`src/rtl/pipeline_ctrl.sv`:
```
`default_nettype none
// ============================================================================
// Module   : pipeline_ctrl
// Brief    : Buffer load/hold/flush control for a 5-stage pipeline, including
//            load-use stall, branch flush, memory freeze and interrupt entry.
// Revision : 1.0 - initial release
// ============================================================================
module pipeline_ctrl #(
  parameter int REG_ADDR_W   = 3,
  parameter int DRAIN_CYCLES = 3
) (
  input  logic                  clk,
  input  logic                  rst,
  input  logic                  ex_mem_read,
  input  logic [REG_ADDR_W-1:0] ex_rd,
  input  logic [REG_ADDR_W-1:0] id_rs1,
  input  logic [REG_ADDR_W-1:0] id_rs2,
  input  logic                  id_use_rs1,
  input  logic                  id_use_rs2,
  input  logic                  branch_taken,
  input  logic                  mem_busy,
  input  logic                  intr,
  output logic                  pc_we,
  output logic                  if_id_we,
  output logic                  id_ex_we,
  output logic                  ex_mem_we,
  output logic                  mem_wb_we,
  output logic                  if_id_flush,
  output logic                  id_ex_flush,
  output logic                  save_pc,
  output logic                  push_pc,
  output logic                  push_flags,
  output logic                  sel_intr_pc,
  output logic                  intr_ack
);

  localparam int CNT_W = (DRAIN_CYCLES > 1) ? $clog2(DRAIN_CYCLES) : 1;
  localparam logic [CNT_W-1:0] C_CNT_INIT = CNT_W'(DRAIN_CYCLES - 1);

  typedef enum logic [2:0] {
    S_IDLE       = 3'd0,
    S_DRAIN      = 3'd1,
    S_PUSH_PC    = 3'd2,
    S_PUSH_FLAGS = 3'd3,
    S_JUMP       = 3'd4
  } state_t;

  state_t           state_q, state_d;
  logic [CNT_W-1:0] cnt_q, cnt_d;
  logic             pending_q, pending_d;

  logic             w_load_use;
  logic             w_enter;
  logic [CNT_W-1:0] w_cnt_dec;

  assign w_load_use = ex_mem_read &&
                      ((id_use_rs1 && (id_rs1 == ex_rd)) ||
                       (id_use_rs2 && (id_rs2 == ex_rd)));
  assign w_enter    = (state_q == S_IDLE) && (pending_q || intr) && !mem_busy;
  assign w_cnt_dec  = (cnt_q == '0) ? '0 : cnt_q - 1'b1;

  // The save_pc cycle counts as the first bubble, so DRAIN leaves as soon as
  // the decremented count reaches zero.
  always_comb begin
    state_d = state_q;
    cnt_d   = cnt_q;
    if (!mem_busy) begin
      case (state_q)
        S_IDLE: begin
          if (w_enter) begin
            state_d = S_DRAIN;
            cnt_d   = C_CNT_INIT;
          end
        end
        S_DRAIN: begin
          cnt_d = w_cnt_dec;
          if (w_cnt_dec == '0) state_d = S_PUSH_PC;
        end
        S_PUSH_PC:    state_d = S_PUSH_FLAGS;
        S_PUSH_FLAGS: state_d = S_JUMP;
        S_JUMP:       state_d = S_IDLE;
        default:      state_d = S_IDLE;
      endcase
    end
  end

  // A request is consumed when its entry starts; anything arriving later in
  // the sequence stays latched and re-enters from IDLE.
  assign pending_d = w_enter ? 1'b0 : (pending_q | intr);

  always_ff @(posedge clk) begin
    if (rst) begin
      state_q   <= S_IDLE;
      cnt_q     <= '0;
      pending_q <= 1'b0;
    end else begin
      state_q   <= state_d;
      cnt_q     <= cnt_d;
      pending_q <= pending_d;
    end
  end

  always_comb begin
    pc_we       = 1'b0;
    if_id_we    = 1'b0;
    id_ex_we    = 1'b0;
    ex_mem_we   = 1'b0;
    mem_wb_we   = 1'b0;
    if_id_flush = 1'b0;
    id_ex_flush = 1'b0;
    save_pc     = 1'b0;
    push_pc     = 1'b0;
    push_flags  = 1'b0;
    sel_intr_pc = 1'b0;
    intr_ack    = 1'b0;
    if (!rst && !mem_busy) begin
      pc_we     = 1'b1;
      if_id_we  = 1'b1;
      id_ex_we  = 1'b1;
      ex_mem_we = 1'b1;
      mem_wb_we = 1'b1;
      case (state_q)
        S_IDLE: begin
          save_pc = w_enter;
          if (branch_taken) begin
            if_id_flush = 1'b1;
            id_ex_flush = 1'b1;
          end else if (w_load_use) begin
            pc_we       = 1'b0;
            if_id_we    = 1'b0;
            id_ex_flush = 1'b1;
          end
        end
        S_DRAIN: begin
          pc_we       = 1'b0;
          if_id_flush = 1'b1;
          if (branch_taken) begin
            id_ex_flush = 1'b1;
            save_pc     = 1'b1;
          end
        end
        S_PUSH_PC: begin
          pc_we       = 1'b0;
          if_id_flush = 1'b1;
          push_pc     = 1'b1;
        end
        S_PUSH_FLAGS: begin
          pc_we       = 1'b0;
          if_id_flush = 1'b1;
          push_flags  = 1'b1;
        end
        S_JUMP: begin
          if_id_flush = 1'b1;
          sel_intr_pc = 1'b1;
          intr_ack    = 1'b1;
        end
        default: begin
          pc_we = 1'b0;
        end
      endcase
    end
  end

endmodule
`default_nettype wire

```
`config.mk`:
```
export PLATFORM = ihp-sg13g2
export DESIGN_NAME = pipeline_ctrl
export DESIGN_NICKNAME = d
export VERILOG_FILES = /design/src/rtl/pipeline_ctrl.sv
export SDC_FILE = /design/constraint.sdc
export NUM_CORES = 1
export LEC_CHECK = 0
export BUFFER_PORTS_ARGS = -buffer_cell sg13g2_buf_2
export CAP_MARGIN = 20
export CELL_PAD_IN_SITES_DETAIL_PLACEMENT = 1
export CELL_PAD_IN_SITES_GLOBAL_PLACEMENT = 2
export CORE_AREA = 20 20 83 86
export DETAILED_ROUTE_END_ITERATION = 12
export DIE_AREA = 0 0 103 106
export PLACE_DENSITY = 0.86
export RECOVER_POWER = 25
export SYNTH_ARGS = -nofsm -noshare
export SYNTH_HDL_FRONTEND = slang
export SYNTH_SLANG_ARGS = --single-unit
```
`constraint.sdc`:
```
create_clock -name clk -period 1.6 [get_ports clk]
set_input_delay 0.24 -clock clk [delete_from_list [all_inputs] [get_ports clk]]
set_output_delay 0.24 -clock clk [all_outputs]
set_load 0.01 [all_outputs]
```
==> reports/metrics.yaml, run 1 <==
status: "finished clean"
port_buffers: 28
worstSetupPathType: "reg -> out"
crit_arrival_ns: 0.97
fp.dieArea_um2: 10920
finalHoldViolCount: 0
hold_path.class: "in -> reg"
drcViolationCount: 0
min_period_over_period: 0.7577
drive_gt1_frac: 0.2909
syn_to_final_growth_pct: 26.21
fin_area_um2: 1232
grt_pass1_vias: 620
wl_metal2_um: 1381
die_h_um: 106
cts_resized: 0
crit_required_ns: 1.36
total_power_w: 0.0003862
htreeDepth: 1
synthCells: 78
cts-buffers-inserted: 3
wl_metal3_um: 1116
crit_fanout: 7
clock_latency_ns: 0.15
dr.pass1.iters: 3
period_needed_ns: 1.212
n_tap_cell: 0
cts_tree: "built"
ir_worst_vdd_v: 0.001622
metal4WireLength_um: 0
synth.largest_area_cell: "dfrbpq_1"
slew_headroom: 0.9149
grt_pass1_wl_um: 3924
fin_setup_tns_ns: 0
leakagePower_nw: 151.2
post-cts-setup-buffers: 0
layout.nets: 129
worst_path_largest_cell_delay_ns: 0.25
ys_ff_latch: 6
yosys_warnings: 1
rsz0062_at_grt: "false"
drt_iter0_drc: 29
antenna_found_initial: 0
final_cell_mix: "31 x buf_2, 10 x nor2_1, 9 x nor3_1"
floorplan.initialDensity: 0.2587
start_kind: "register"
via_per_inst: 5.045
slew_violations: 0
root_buffer: "buf_2"
timing.max_cap.violations: 0
ys_types: 22
power.density_nw_per_um2: 313.4
antenna_left: 0
endpoint_kind: "output pin"
cts_buffer_depth: 2
grt_max_degree: 9
cts_sinks: 6
finalSetupViolations: 0
post_synth.cell_area_avg_um2: 12.51
dp_hpwl_um: 2207
synth_area_leaders: "dfrbpq_1 30%, xnor2_1 8.9%, nor3_1 8.4%"
final_common_cell: "buf_2"
slowest_stage: "dfrbpq_1"
drv_fanout: 0
clkSlewWorstSetupHoldPaths_ns: 0.04
path_cells: "buf_1 > nor3_1 > nor4_1 > buf_2"
die_w_um: 103
dpl_cell_area_um2: 1205
ys_seq_area_frac: 0.3011
antennaDiodeCount: 0
postCtsHoldBufs: 0
core_area_um2: 3774
drt_wl_total_um: 2497
yosys.area.top_type_share: 0.3011
timing.hold.ws_ns: 0.2589
vias: 555
synthesis.area_um2: 976.1
gp_congestion: 0.5321
grt_overflow: 0
final.setup_skew_ns: 0.005126
max_freq_mhz: 824.8
wl_per_cell_um: 22.70
ios: 29
grt_usage: 0.03343
rows: 16
final_cells: 110
dp.cells: 107
worst_slew_pin_slew_ns: 0.2135
## sequential cells by signal, indices dropped and copies added, names as in the netlist
register / flops
state_q: 3
cnt_q: 2
pending_q: 1
## synth_stat cells
| cell type | number |
|---|---|
| buf_2 | 1 |
| o21ai_1 | 5 |
| dfrbpq_1 | 6 |
| nor4_2 | 1 |
| nor2b_1 | 3 |
| buf_8 | 1 |
| or3_1 | 1 |
| nor2_1 | 10 |
| buf_4 | 2 |
| xnor2_1 | 6 |
| nand2_1 | 6 |
| inv_1 | 7 |
| a22oi_1 | 2 |
| nor4_1 | 3 |
| nand3_1 | 1 |
| a21oi_1 | 5 |
| a21o_1 | 1 |
| nand4_1 | 2 |
| buf_1 | 3 |
| tiehi | 1 |
| nor3_1 | 9 |
| or2_1 | 2 |
## cell families (layout without fill, tap and decap cells)
family / count (synthesis) / after routing / synth area share
simple gates: 38 / 38 / 0.3495
buf+inv: 14 / 41 / 0.1245
compound gates: 13 / 13 / 0.1282
xor+xnor: 6 / 6 / 0.08923
flops: 6 / 6 / 0.3011
other cells: 1 / 6 / 0.007436
## routing by layer
metal | track usage | share of wire | up-vias
Metal1 | - | - | 323
Metal2 | 0.08230 | 0.55 | 232
Metal3 | 0.05530 | 0.45 | 0
Metal4 | 0 | 0 | 0
Metal5 | 0 | 0 | -
## power by group
part	internal, W	switching (W)	total [W]
sequential	0.000216	0.00000674	0.000222
combinational	0.0000418	0.0000498	0.0000916
clock	0.0000369	0.0000352	0.0000722
total	0.000294	0.0000918	0.000386
## stage by stage
step	setup WS [ns]	util
floorplan	0.5428	-
global placement	0.4732	0.3192
detailed placement	0.4213	0.3192
CTS	0.3794	0.3264
global route	0.2603	0.3264
finish	0.3876	0.3264
## critical path, delay by kind of cell, from the launching register on
kind	cells	cell delay (ns)
buffers and inverters	2	0.30
DFF	1	0.25
and+or+nand+nor	2	0.28
## layout make-up
type / instances / area (um2)
Tie cell: 6 / 43.55
Clock buffer: 3 / 27.22
Multi-Input combinational cell: 57 / 553.4
Sequential cell: 6 / 293.9
Inverter: 7 / 38.10
Timing Repair Buffer: 31 / 275.8
Fill cell: 304 / 2542
## final timing paths
kind,start,end,slack (ns),depth (start not counted)
max,state_q[0]$_SDFFE_PP0P_,save_pc,0.39,4
min,rst,cnt_q[0]$_SDFFE_PP0P_,0.26,2
max reg2reg,state_q[0]$_SDFFE_PP0P_,state_q[1]$_SDFFE_PP0P_,0.61,5
min reg2reg,cnt_q[0]$_SDFFE_PP0P_,cnt_q[0]$_SDFFE_PP0P_,0.34,2
Note: power is estimated with default switching activity, not from simulation.
==> run 2: changes to the inputs <==
CORE_AREA = 20 20 85 88   (was 20 20 83 86)
DIE_AREA = 0 0 105 108   (was 0 0 103 106)
PLACE_DENSITY = 0.84   (was 0.86)
clock period = 1.06 ns   (was 1.6 ns; I/O delays follow)
==> run 2 against run 1 <==
Setup slack got worse by 0.31 ns. Largest power group unchanged. Cell count increased by 4.5%. Die area increased by 3.9%.
==> reports/metrics.yaml, run 2 (same netlist as run 1, synthesis figures left out) <==
top_regs: "state_q: 3 flops, cnt_q: 2 flops, pending_q: 1 flops"
dr.pass1.iters: 4  # +1
dp_hpwl_um: 2265  # +2.6%
gp_congestion: 0.4865  # -8.6%
final_cell_mix: "32 x buf_2, 10 x nor2_1, 9 x nor3_1"
status: "finished clean"
grt_max_degree: 9  # unchanged
finalHoldViolCount: 0  # unchanged
slew_violations: 0  # unchanged
timing.max_cap.violations: 0  # unchanged
grt_overflow: 0  # unchanged
drcViolationCount: 0  # unchanged
worst_path_largest_cell_delay_ns: 0.20  # -0.05 ns
port_buffers: 28  # unchanged
place_ws_ns: 0.08648  # -0.3348 ns
leakagePower_nw: 170.5  # +13%
worst_slew_pin_slew_ns: 0.1583  # -0.05521 ns
core_area_um2: 4164  # +10%
total_power_w: 0.0005923  # +53%
slowest_stage: "dfrbpq_2"
finalSetupViolations: 0  # unchanged
die_w_um: 105  # +1.9%
crit_required_ns: 0.90  # -0.46 ns
antennaDiodeCount: 0  # unchanged
clkSlewWorstSetupHoldPaths_ns: 0.04  # about the same
crit_fanout: 6  # -1
largest_register_ffs: 3  # unchanged
endpoint_kind: "output pin"
drt_iter0_drc: 45  # +55%
drive_gt1_frac: 0.3217  # +0.03083
grt_pass1_wl_um: 4226  # +7.7%
floorplan.initialDensity: 0.2344  # -0.02423
crit_arrival_ns: 0.82  # -0.15 ns
dp.cells: 109  # +1.9%
cts-buffers-inserted: 3  # unchanged
slew_headroom: 0.9369  # +0.02202
vias: 580  # +4.5%
cp_num_buf_inv: 1  # -1
hold_path.class: "in -> reg"
fill_cells: 341  # +12%
setup_slack_ns: 0.07791  # -0.3097 ns
via_per_inst: 5.043  # about the same
regMostFlops: "state_q"
drt_wl_total_um: 2669  # +6.9%
dpl_cell_area_um2: 1221  # +1.4%
rows: 17  # +1
grt_pass1_vias: 674  # +8.7%
syn_to_final_growth_pct: 31.41
final_cells: 115  # +4.5%
crit_family: "simple AND/OR/NAND/NOR gates"
antenna_found_initial: 0  # unchanged
antenna_left: 0  # unchanged
wl_per_cell_um: 23.21  # +2.2%
rsz0062_at_grt: "false"
n_tap_cell: 0  # unchanged
start_kind: "register"
htreeDepth: 1  # unchanged
clock_latency_ns: 0.14  # about the same
layout.nets: 134  # +3.9%
path_cells: "or2_1 > nor4_2 > a21o_1 > buf_2"
fp.dieArea_um2: 11340  # +3.9%
ir_worst_vdd_v: 0.003162  # +95%
max_freq_mhz: 1018
period_needed_ns: 0.9821
ios: 29  # unchanged
postCtsHoldBufs: 0  # unchanged
die_h_um: 108  # +1.9%
fin_setup_tns_ns: 0  # unchanged
drv_fanout: 0  # unchanged
fin_area_um2: 1283  # +4.1%
cts_tree: "built"
final_common_cell: "buf_2"
grt_usage: 0.03394  # +0.0005137
worstSetupPathType: "reg -> out"
final.setup_skew_ns: 0.0006125  # -0.004513 ns
min_period_over_period: 0.9265
root_buffer: "buf_2"
cts_buffer_depth: 2  # unchanged
cts_sinks: 6  # unchanged
power.density_nw_per_um2: 461.7  # +47%
[run 2: changes by cell type in the layout (fill, tap and decap cells not counted)]
| cell | change |
|---|---|
| buf_1 | +3 |
| buf_2 | +1 |
| buf_4 | +1 |
| dfrbpq_2 | +3 |
| dfrbpq_1 | -3 |
[run 2: final cells by class]
cell class | count | area (um2) | area share
Multi-Input combinational cell | 57 | 553.4 | 0.4314
Timing Repair Buffer | 36 | 321.1 | 0.2504
Inverter | 7 | 38.10 | 0.02970
Clock buffer | 3 | 27.22 | 0.02122
Sequential cell | 6 | 299.4 | 0.2334
Tie cell | 6 | 43.55 | 0.03395
[run 2: worst register-to-register path, stage delays in order, from the launching register on]
cell	delay (ns)
dfrbpq_2	0.20
buf_1	0.08
nor2b_1	0.14
a22oi_1	0.08
o21ai_1	0.09
nor2b_1	0.10
[run 2: path summary, 6_finish.rpt]
kind | slack, ns | depth (start not counted) | from | endpoint
hold / removal | 0.26 | 3 | intr | pending_q$_SDFF_PP0_
setup reg to reg | 0.24 | 5 | state_q[0]$_SDFFE_PP0P_ | state_q[1]$_SDFFE_PP0P_
hold reg to reg | 0.33 | 2 | cnt_q[0]$_SDFFE_PP0P_ | cnt_q[0]$_SDFFE_PP0P_
setup / recovery | 0.08 | 4 | state_q[1]$_SDFFE_PP0P_ | id_ex_flush
[run 2: power breakdown]
| part | switching [W] | internal, W |
|---|---|---|
| Clock | 0.0000507 | 0.0000555 |
| Sequential | 0.00000922 | 0.000328 |
| Combinational | 0.0000790 | 0.0000701 |
[run 2: metal layers]
metal / vias up / global-route usage / routed length (um)
Metal1: 331 / - / -
Metal4: 0 / 0 / 2
Metal5: - / 0 / 0
Metal2: 247 / 0.09038 / 1603
Metal3: 2 / 0.04987 / 1062
[run 2: through the flow]
| stage | hold WS (ns) | utilization |
|---|---|---|
| 2_1_floorplan | 0.2117 | - |
| 3_3_place_gp | 0.3121 | 0.2932 |
| 3_5_place_dp | 0.3263 | 0.2932 |
| 4_1_cts | 0.2616 | 0.3002 |
| 5_1_grt | 0.2790 | 0.3081 |
| 6_report | 0.2617 | 0.3081 |
[run 2: what timing repair did]
action	CTS	global route
setup buffers	0	3
setup endpoints to repair	1	3
gates cloned	0	0
pin swaps	0	1
gates resized for setup	1	3
==> run 3: changes to the inputs <==
PLACE_DENSITY = 0.76   (was 0.84)
SETUP_SLACK_MARGIN = 0.05   (was default)
==> run 3 against run 2 <==
Sequential power about the same. Critical path depth unchanged. Via count increased by 12%. Largest cell class unchanged.
==> reports/metrics.yaml, run 3 (same netlist as run 1, synthesis figures left out) <==
ios: 29  # unchanged
regMostFlops: "state_q"
cts_sinks: 6  # unchanged
drv_fanout: 0  # unchanged
htreeDepth: 1  # unchanged
critical_path.most_common_cell: "buf_2"
crit_arrival_ns: 0.84  # +0.02 ns
ir_worst_vdd_v: 0.002184  # -31%
antenna_left: 0  # unchanged
power.share.clock: 0.181  # about the same
postCtsHoldBufs: 0  # unchanged
cts_tree: "built"
final_cell_mix: "32 x buf_2, 16 x buf_1, 8 x nor2_1"
die_w_um: 105  # unchanged
clock_latency_ns: 0.15  # about the same
fill_cells: 339  # -0.59%
leakagePower_nw: 164.0  # -3.8%
drcViolationCount: 0  # unchanged
clkSlewWorstSetupHoldPaths_ns: 0.05  # about the same
switching_share: 0.2536  # +0.01896
top_regs: "state_q: 3 flops, cnt_q: 2 flops, pending_q: 1 flops"
fp.dieArea_um2: 11340  # unchanged
rrSetupSlack_ns: 0.08  # -0.16 ns
finalHoldViolCount: 0  # unchanged
cts-buffers-inserted: 3  # unchanged
wl_metal3_um: 1256  # +18%
pwr-share-comb: 0.277  # +0.025
worst_slew_pin_slew_ns: 0.1858  # +0.02751 ns
max_freq_mhz: 1004  # -1.4%
p_seq_frac: 0.542  # -0.027
cp_num_buf_inv: 2  # +1
dr.pass1.iters: 4  # unchanged
floorplan.initialDensity: 0.2344  # unchanged
via_per_inst: 5.176  # +2.6%
fin_setup_tns_ns: 0  # unchanged
p_switching_w: 0.0001586  # +14%
timing.max_cap.violations: 0  # unchanged
largest_register_ffs: 3  # unchanged
final_common_cell: "buf_2"
status: "finished clean"
power.density_nw_per_um2: 447.2  # -3.1%
final.setup_skew_ns: 0.004616  # +0.004004 ns
gp_congestion: 0.4714  # -3.1%
core_area_um2: 4164  # unchanged
drt_wl_total_um: 3038  # +14%
start_kind: "register"
worstSetupPathType: "reg -> out"
dp_hpwl_um: 2313  # +2.1%
path_cells: "buf_2 > nor4_1 > nor3_1 > buf_2"
period_needed_ns: 0.9962  # +0.01407 ns
hold_path.class: "in -> reg"
crit_fanout: 6  # unchanged
dpl_cell_area_um2: 1227  # +0.45%
root_buffer: "buf_2"
port_buffers: 28  # unchanged
finalSetupViolations: 0  # unchanged
metal4WireLength_um: 35  # +1700%
slowest_stage: "dfrbpq_2"
die_h_um: 108  # unchanged
cts_buffer_depth: 2  # unchanged
grt_usage: 0.03540  # +0.001464
drt_iter0_drc: 30  # -33%
n_tap_cell: 0  # unchanged
antenna_found_initial: 0  # unchanged
grt_pass1_vias: 682  # +1.2%
wl_metal2_um: 1747  # +9.0%
wl_per_cell_um: 24.30  # +4.7%
vias: 647  # +12%
syn_to_final_growth_pct: 43.31
internal-power_w: 0.0004668  # +3.0%
antennaDiodeCount: 0  # unchanged
fin_area_um2: 1399  # +9.1%
grt_overflow: 0  # unchanged
worst_path_largest_cell_delay_ns: 0.23  # +0.03 ns
endpoint_kind: "output pin"
slew_violations: 0  # unchanged
grt_max_degree: 9  # unchanged
total_power_w: 0.0006256  # +5.6%
min_period_over_period: 0.9398  # +0.01327
drive_gt1_frac: 0.3600  # +0.03826
crit_required_ns: 0.90  # about the same
layout.nets: 144  # +7.5%
crit_family: "simple AND/OR/NAND/NOR gates"
rows: 17  # unchanged
slew_headroom: 0.9259  # -0.01097
rsz0062_at_grt: "true"
grt_pass1_wl_um: 4334  # +2.6%
-- run 3: cell count changes in the layout (fill, tap and decap cells not counted), moves of 2 or more --
cell,previous run,this run
buf_1,6,16
nor3_2,0,2
nor2_2,0,2
nor3_1,9,7
nor2_1,10,8
-- run 3: metrics by stage --
step / util / instances / setup slack, ns / hold WS, ns
final: 0.3359 / 125 / 0.06385 / 0.2544
after global routing: 0.3359 / 125 / -0.01513 / 0.2799
after CTS: 0.3085 / 116 / 0.04638 / 0.2500
after detailed placement: 0.2946 / 110 / 0.1057 / 0.3288
after global placement: 0.2946 / 110 / 0.1259 / 0.3117
after floorplan: - / 83 / 0.1648 / 0.2117
-- run 3: final timing paths --
kind / startpoint / end / cells past startpoint
setup / recovery: state_q[0]$_SDFFE_PP0P_ / if_id_flush / 4
hold / removal: intr / pending_q$_SDFF_PP0_ / 3
setup reg to reg: state_q[1]$_SDFFE_PP0P_ / state_q[1]$_SDFFE_PP0P_ / 7
hold reg to reg: cnt_q[0]$_SDFFE_PP0P_ / cnt_q[0]$_SDFFE_PP0P_ / 2
-- run 3: metal layers --
metal   share of wire  GRT usage  up-vias
Metal1              -          -      355
Metal2           0.58    0.08955      285
Metal3           0.41    0.05570        7
Metal4          0.012          0        0
Metal5              0          0        -
-- run 3: worst register-to-register path, delay by kind of cell (launching register included) --
family	cells	stage delay, ns
buf+inv	3	0.27
simple gates	2	0.21
flops	1	0.20
compound gates	2	0.17
-- run 3: timing repair --
action / 4_1_cts / 5_1_grt
endpoints found under the setup margin: 7 / 7
pin swaps: 2 / 4
setup buffers: 3 / 9
gates resized for setup: 5 / 9
-- run 3: power groups by stage --
stage | combinational [W] | clock (W) | sequential (W)
2_1_floorplan | 0.0000977 | 0 | 0.000335
3_3_place_gp | 0.000138 | 0 | 0.000342
3_5_place_dp | 0.000140 | 0 | 0.000342
4_1_cts | 0.000148 | 0.000117 | 0.000339
5_1_grt | 0.000193 | 0.000128 | 0.000340
6_report | 0.000173 | 0.000113 | 0.000339
-- run 3: layout make-up --
type | instances | area (um2) | share of cell area
repair buffers | 46 | 402.8 | 0.2879
multi-input cells | 57 | 586.1 | 0.4189
flip-flops and latches | 6 | 299.4 | 0.2140
tie cells | 6 | 43.55 | 0.03113
clock buffers | 3 | 27.22 | 0.01946
inverters | 7 | 39.92 | 0.02853
